$ cat src/rtl/ram_arbiter.sv
// ram_arbiter: shares one asynchronous RAM between the CPU and loader ports and generates its strobes
// Ports: cpu_*/ld_* level requests held until a one-cycle *_ack, with read data in *_rdata;
//        ram_* drive the RAM chip enable, output and write strobes, address and write data, and ram_din returns read data;
//        busy is high outside IDLE, and owner shows the port of the current or last grant (0 = CPU, 1 = loader).
module ram_arbiter #(
  parameter int WAIT_CYCLES = 1,
  parameter int CPU_BURST = 4
) (
  input  logic        clk,
  input  logic        nrst,
  input  logic        cpu_req,
  input  logic        cpu_we,
  input  logic [12:0] cpu_addr,
  input  logic [11:0] cpu_wdata,
  output logic        cpu_ack,
  output logic [11:0] cpu_rdata,
  input  logic        ld_req,
  input  logic        ld_we,
  input  logic [12:0] ld_addr,
  input  logic [11:0] ld_wdata,
  output logic        ld_ack,
  output logic [11:0] ld_rdata,
  output logic        ram_nce,
  output logic        ram_noe,
  output logic        ram_nwe,
  output logic [12:0] ram_abus,
  output logic [11:0] ram_dout,
  output logic        ram_dout_en,
  input  logic [11:0] ram_din,
  output logic        busy,
  output logic        owner
);
  typedef enum logic [1:0] {IDLE, SETUP, STROBE, RECOVER} state_t;
  localparam logic [3:0] WLAST = 4'(WAIT_CYCLES - 1);
  localparam logic [3:0] BURST = 4'(CPU_BURST);
  state_t state_q, state_d;
  logic [3:0] wcnt_q, wcnt_d, streak_q, streak_d;
  logic owner_q, owner_d, we_q, we_d, pick_ld;
  logic [12:0] addr_q, addr_d;
  logic [11:0] wdata_q, wdata_d, cpu_rdata_q, cpu_rdata_d, ld_rdata_q, ld_rdata_d;
  logic nce_q, noe_q, nwe_q, dout_en_q, cpu_ack_q, ld_ack_q, busy_q;
  always_comb begin
    pick_ld = ld_req && (!cpu_req || streak_q == BURST);
    state_d = state_q;
    wcnt_d = wcnt_q;
    streak_d = streak_q;
    owner_d = owner_q;
    we_d = we_q;
    addr_d = addr_q;
    wdata_d = wdata_q;
    cpu_rdata_d = cpu_rdata_q;
    ld_rdata_d = ld_rdata_q;
    case (state_q)
      IDLE: if (cpu_req || ld_req) begin
        state_d = SETUP;
        owner_d = pick_ld;
        we_d = pick_ld ? ld_we : cpu_we;
        addr_d = pick_ld ? ld_addr : cpu_addr;
        wdata_d = pick_ld ? ld_wdata : cpu_wdata;
        streak_d = (pick_ld || !ld_req) ? 4'd0 : streak_q + {3'd0, streak_q != BURST};
      end
      SETUP: begin
        state_d = STROBE;
        wcnt_d = WLAST;
      end
      STROBE: begin
        state_d = (wcnt_q == 4'd0) ? RECOVER : STROBE;
        wcnt_d = wcnt_q - 4'd1;
        // read data is taken while OE is still asserted, into the owner's register only
        if (wcnt_q == 4'd0 && !we_q) begin
          cpu_rdata_d = owner_q ? cpu_rdata_q : ram_din;
          ld_rdata_d = owner_q ? ram_din : ld_rdata_q;
        end
      end
      default: state_d = IDLE;
    endcase
  end
  // strobes are registered from the next state so every output comes straight from a flop
  always_ff @(posedge clk or negedge nrst) begin
    if (!nrst) begin
      state_q <= IDLE;
      wcnt_q <= '0;
      streak_q <= '0;
      owner_q <= 1'b0;
      we_q <= 1'b0;
      addr_q <= '0;
      wdata_q <= '0;
      cpu_rdata_q <= '0;
      ld_rdata_q <= '0;
      nce_q <= 1'b1;
      noe_q <= 1'b1;
      nwe_q <= 1'b1;
      dout_en_q <= 1'b0;
      cpu_ack_q <= 1'b0;
      ld_ack_q <= 1'b0;
      busy_q <= 1'b0;
    end else begin
      state_q <= state_d;
      wcnt_q <= wcnt_d;
      streak_q <= streak_d;
      owner_q <= owner_d;
      we_q <= we_d;
      addr_q <= addr_d;
      wdata_q <= wdata_d;
      cpu_rdata_q <= cpu_rdata_d;
      ld_rdata_q <= ld_rdata_d;
      nce_q <= state_d == IDLE;
      noe_q <= !(state_d == STROBE && !we_d);
      nwe_q <= !(state_d == STROBE && we_d);
      dout_en_q <= state_d != IDLE && we_d;
      cpu_ack_q <= state_d == RECOVER && !owner_d;
      ld_ack_q <= state_d == RECOVER && owner_d;
      busy_q <= state_d != IDLE;
    end
  end
  assign cpu_ack = cpu_ack_q;
  assign ld_ack = ld_ack_q;
  assign cpu_rdata = cpu_rdata_q;
  assign ld_rdata = ld_rdata_q;
  assign ram_nce = nce_q;
  assign ram_noe = noe_q;
  assign ram_nwe = nwe_q;
  assign ram_abus = addr_q;
  assign ram_dout = wdata_q;
  assign ram_dout_en = dout_en_q;
  assign busy = busy_q;
  assign owner = owner_q;
endmodule

$ cat config.mk
export PLATFORM = ihp-sg13g2
export DESIGN_NAME = ram_arbiter
export DESIGN_NICKNAME = d
export VERILOG_FILES = /design/src/rtl/ram_arbiter.sv
export SDC_FILE = /design/constraint.sdc
export NUM_CORES = 1
export LEC_CHECK = 0
export BUFFER_PORTS_ARGS = -buffer_cell sg13g2_buf_4
export CORE_MARGIN = 17
export CORE_UTILIZATION = 46
export CTS_CLUSTER_SIZE = 4
export DETAILED_ROUTE_END_ITERATION = 10
export PLACE_DENSITY = 0.78
export SETUP_SLACK_MARGIN = 0.05
export SLEW_MARGIN = 30
export SYNTH_ARGS = -nofsm -noshare
export SYNTH_HDL_FRONTEND = slang
export SYNTH_SLANG_ARGS = --single-unit
export TNS_END_PERCENT = 100
$ cat constraint.sdc
create_clock -name clk -period 1.2 [get_ports clk]
set_clock_uncertainty 0.05 [all_clocks]
set_input_delay 0.18 -clock clk [delete_from_list [all_inputs] [get_ports clk]]
set_output_delay 0.18 -clock clk [all_outputs]
set_load 0.05 [all_outputs]
==> impl_metrics.tcl, run 1 <==
set metrics [dict create \
    root_buffer "buf_4" \
    rsz0062_at_grt "yes" \
    die-area_um2 21400 \
    gr-max-usage-layer "Metal2" \
    grt_pass1_wl_um 23600 \
    critPathCaptureType "register" \
    ys_ff_latch 68 \
    place_area_um2 7870 \
    wl_per_cell_um 28.0 \
    wl_metal4_um 547 \
    port_buffers 124 \
    yosysTopAreaCellShare 0.575 \
    metal2_usage 0.246 \
    setup_viol 0 \
    place_inst 461 \
    design_area_um2 9060 \
    grt_overflow 0 \
    slew_headroom 0.913 \
    fmax_ghz 0.864 \
    min_path_cells 4 \
    yosysWarnings 1 \
    yosysMostFrequentCell "dfrbpq_1" \
    grt_start_max_net_pins 17 \
    num_vias 3170 \
    gp_congestion 0.579 \
    htree_levels 4 \
    violations "fanout limit" \
    ys_types 22 \
    fanout_violations 1 \
    area_growth_pct 56.5 \
    crit_path_max_fanout 4 \
    synth_common_cells "68 x dfrbpq_1, 62 x o21ai_1, 26 x a22oi_1" \
    clock_latency_ns 0.33 \
    viasPerCell 5.93 \
    irDropWorstVdd_mv 12.7 \
    synth_largest_area_cell "dfrbpq_1" \
    taps 0 \
    tightest_slew_ns 0.219 \
    outcome "complete, but fails checks" \
    p_per_area_nw_per_um2 1270 \
    cp-start-kind "register" \
    crit_type "register to register" \
    clockBufferDepth 2 \
    drt_iter0_markers 204 \
    netlist_top_cells_area "dfrbpq_1 58%, o21ai_1 9.7%, mux2_1 7.8%" \
    cts.sinks 68 \
    firstDrtPassIters 4 \
    synthesis.nets 372 \
    fp-row-count 29 \
    finalHoldViolations 0 \
    clk_pin_slew_ns 0.03 \
    fp.dieW_um 146 \
    die_h_um 146 \
    leakage_nw 293 \
    cts_tree "built" \
    layout-drive-gt1-share 0.320 \
    grt_use_metal4 0.00237 \
    antenna_found_initial 0 \
    drc 0 \
    period_needed_ns 1.16 \
    fin_cells 535 \
    hold_class "input pin to register" \
    drt-metal2-wl_um 7750 \
    ys_seq_area_frac 0.575 \
    route.final.wire_length_um 15000 \
    drv_slew 0 \
    track_usage 0.0985 \
    wl_metal3_um 6690 \
    synth_area_um2 5790 \
    cp.arrival_ns 1.31 \
    reg2reg_depth 5 \
    synthCells 304 \
    nets 593 \
    timing.final.crit_share 0.965 \
    synth_ff_type "dfrbpq_1" \
    ios 125 \
    core-area_um2 12300 \
    hpwl_um 11000 \
    max_cap_viol_count 0 \
    start_util 0.472 \
    diodes 0 \
    grt_use_metal3 0.156 \
    cts_buffers 17 \
    worstPathRequired_ns 1.36 \
    setup-tns-final_ns 0 \
    ant_nets 0 \
    grt_pass1_vias 3409 \
    syn_avg_cell_area_um2 19.0 \
]
## cell type report
class | count | area (um^2)
clock buffer | 17 | 392
clock inverter | 12 | 65.3
fill | 507 | 3200
inverter | 7 | 38.1
multi-input combinational | 204 | 2230
sequential | 68 | 3330
timing repair buffer | 227 | 3000
## per-layer routing
layer / up-vias / part of all wire
Metal2: 1472 / 0.52
Metal1: 1604 / -
Metal5: - / 0
Metal3: 94 / 0.45
Metal4: 0 / 0.036
## per-stage QoR
step,util,worst slack [ns],power [mW],hold WS [ns]
2_1_floorplan,-,0.0403,7.76,0.215
3_3_place_gp,0.642,0.0471,9.53,0.230
3_5_place_dp,0.642,-0.00360,9.66,0.229
4_1_cts,0.735,0.0306,11.5,0.0297
5_1_grt,0.739,-0.0698,12.1,0.0364
6_report,0.739,0.0420,11.5,0.0435
## power breakdown
| group | total [mW] | switching, mW | internal, mW |
|---|---|---|---|
| logic | 4.80 | 2.85 | 1.95 |
| clock network | 1.67 | 0.638 | 1.03 |
| registers | 5.03 | 0.455 | 4.58 |
## layout by cell type (no fill, tap or decap)
cell and n:
a21o_1 2, a21oi_1 10, a21oi_2 1, a22oi_1 26, and2_1 5, and3_1 25, buf_1 39, buf_2 18
buf_4 130, buf_8 17, dfrbpq_1 66, dfrbpq_2 2, dlygate4sd3_1 40, inv_1 19, mux2_1 25, nand2_1 11
nand2b_1 10, nand3_1 5, nand3b_1 3, nor2_1 5, nor2_2 1, nor2b_1 5, nor2b_2 1, nor3_1 2
nor4_1 3, nor4_2 1, o21ai_1 62, or2_1 1
## worst paths after layout
kind	end	slack [ns]	from
max in group asynchronous	state_q[0]	0.29	nrst
min in group asynchronous	ram_abus[8]	0.38	nrst
hold reg to reg	ram_nwe	0.24	we_q
setup / recovery	cpu_rdata[8]	0.04	wcnt_q[3]
hold / removal	owner	0.04	cpu_req
setup reg to reg	cpu_rdata[8]	0.04	wcnt_q[3]
## registers in the layout (all words and copies together) (netlist names)
name         count
busy             1
streak_q         4
ram_dout_en      1
state_q          2
ram_abus        13
we_q             1
wcnt_q           4
ld_rdata        12
ram_dout        12
owner            1
cpu_ack          1
ram_noe          1
ld_ack           1
cpu_rdata       12
ram_nwe          1
ram_nce          1
## cells by family (layout without fill, tap and decap cells)
family,count (synthesis),after routing,share of synthesized area
multiplexers,25,25,0.0784
AND/OR/NAND/NOR,78,78,0.138
AO/OA/AOI/OAI,101,101,0.168
buffers and inverters,32,263,0.0411
flip-flops,68,68,0.575
## timing repair
action,CTS,global route
cloned,0,0
pin swaps,2,2
setup buffers,2,3
resized for setup,4,12
endpoints found under the setup margin,39,51
hold endpoints to repair,53,0
hold buffers,40,0
## critical path, stage by stage (launching register included)
cell and delay (ns):
dfrbpq_2 0.19, nor4_2 0.17, nand3b_1 0.17, nand3b_1 0.17, buf_2 0.13, mux2_1 0.15
(Power assumes the default switching activity.)
==> run 2: changes to the inputs <==
--- a/config.mk
+++ b/config.mk
@@ -11,6 +11,7 @@
 export CTS_CLUSTER_SIZE = 4
 export DETAILED_ROUTE_END_ITERATION = 10
 export PLACE_DENSITY = 0.78
+export RECOVER_POWER = 25
 export SETUP_SLACK_MARGIN = 0.05
 export SLEW_MARGIN = 30
 export SYNTH_ARGS = -nofsm -noshare
==> impl_metrics.tcl, run 2 (same netlist as run 1, synthesis figures left out) <==
set metrics [dict create \
    grt_overflow 0 \
    tightest_slew_ns 0.220 \
    num_vias 3175 \
    setup_viol 0 \
    rsz0062_at_grt "yes" \
    cp_slowest_cell "dfrbpq_2" \
    start_util 0.472 \
    track_usage 0.0985 \
    area_growth_pct 56.2 \
    grt_pass1_wl_um 23600 \
    drc 0 \
    crit_chain "nor4_2 > nand3b_1 > nand3b_1 > buf_2 > mux2_1" \
    clk_pin_slew_ns 0.03 \
    timing.final.crit_share 0.965 \
    wl_metal3_um 6700 \
    endpoint "cpu_rdata[8]" \
    hold_start "cpu_req" \
    grt_pass1_vias 3409 \
    cts.sinks 68 \
    cpPeakStageDelay_ns 0.19 \
    layout_common_cells "128 x buf_4, 66 x dfrbpq_1, 62 x o21ai_1, 43 x buf_1, 40 x dlygate4sd3_1" \
    diodes 0 \
    die-area_um2 21400 \
    design_area_um2 9040 \
    cp-start-kind "register" \
    hpwl_um 11000 \
    antenna_found_initial 0 \
    taps 0 \
    nFillCells 505 \
    cp.arrival_ns 1.31 \
    final_util 0.737 \
    viasPerCell 5.93 \
    r2r_end "cpu_rdata[8]" \
    violations "fanout limit" \
    place_area_um2 7870 \
    cts_tree "built" \
    crit_path_start "wcnt_q[3]" \
    wl_metal4_um 571 \
    max_cap_viol_count 0 \
    gp_congestion 0.579 \
    rrSetupSlack_ns 0.04 \
    fp-row-count 29 \
    die_h_um 146 \
    drt_iter0_markers 208 \
    critPathBufInv 1 \
    critPathCaptureType "register" \
    ios 125 \
    cts_buffers 17 \
    hold_slack_ns 0.0436 \
    hold_class "input pin to register" \
    drv_slew 0 \
    slew_headroom 0.912 \
    cp_num_cells 5 \
    worstPathRequired_ns 1.36 \
    drt-metal2-wl_um 7710 \
    fp.dieW_um 146 \
    cp_top_family "simple AND/OR/NAND/NOR gates" \
    layout_commonest_cell "buf_4" \
    htree_levels 4 \
    fmax_ghz 0.864 \
    p_per_area_nw_per_um2 1270 \
    route.final.wire_length_um 15000 \
    grt_start_max_net_pins 17 \
    irDropWorstVdd_mv 12.7 \
    largest_reg_flops 13 \
    clockBufferDepth 2 \
    crit_path_max_fanout 4 \
    reg2reg_depth 5 \
    leakage_nw 294 \
    finalPower_mw 11.5 \
    finalHoldViolations 0 \
    r2r-start "wcnt_q[3]" \
    path_common_cell "nand3b_1" \
    layout-drive-gt1-share 0.312 \
    ant_nets 0 \
    firstDrtPassIters 4 \
    port_buffers 124 \
    crit_type "register to register" \
    nets 593 \
    root_buffer "buf_4" \
    wl_per_cell_um 28.0 \
    outcome "complete, but fails checks" \
    core-area_um2 12300 \
    clock_latency_ns 0.33 \
    fanout_violations 1 \
    period_needed_ns 1.16 \
    min_path_cells 4 \
]
==> run 2: cell types whose count changed in the layout (fill, tap and decap cells not counted) <==
| cell | previous run | this run |
|---|---|---|
| buf_1 | 39 | 43 |
| buf_2 | 18 | 16 |
| buf_4 | 130 | 128 |
==> run 2: timing repair <==
action | CTS | global route
hold endpoints to repair | 53 | 0
hold buffers | 40 | 0
endpoints found under the setup margin | 39 | 51
resized for setup | 4 | 12
pin swaps | 2 | 2
cloned | 0 | 0
setup buffers | 2 | 3
==> run 2: how the worst min path moves through the flow <==
stage | endpoint | slack [ns]
after floorplan | ram_nwe | 0.21
after global placement | ram_nwe | 0.23
after detailed placement | ram_nwe | 0.23
after CTS | owner | 0.03
after global routing | owner | 0.04
final | owner | 0.04
==> run 2: per-stage QoR <==
stage	worst slack [ns]	std cells	setup TNS [ns]
final	0.0420	535	0
after global routing	-0.0698	535	-0.660
after CTS	0.0306	532	0
after detailed placement	-0.00360	461	-0.00363
after global placement	0.0471	461	0
after floorplan	0.0403	304	0
==> run 2: layout make-up <==
cell class / instances / area (um^2) / share of cell area
timing repair buffer: 227 / 2980 / 0.329
inverter: 7 / 38.1 / 0.00421
multi-input combinational: 204 / 2230 / 0.247
clock buffer: 17 / 392 / 0.0433
sequential: 68 / 3330 / 0.369
clock inverter: 12 / 65.3 / 0.00722
==> run 2: routing by layer <==
metal | track usage | share of wire
Metal5 | 0 | 0
Metal4 | 0.00237 | 0.038
Metal3 | 0.156 | 0.45
Metal2 | 0.246 | 0.51
==> run 2: worst register-to-register path, stage delays in order (launching register included) <==
cell      delay, ns
dfrbpq_2       0.19
nor4_2         0.17
nand3b_1       0.17
nand3b_1       0.17
buf_2          0.13
mux2_1         0.15
==> run 2: report_power, final <==
group	switching (mW)	total (mW)	internal (mW)
clock network	0.637	1.67	1.03
logic	2.85	4.80	1.95
registers	0.455	5.03	4.58
total	3.94	11.5	7.56
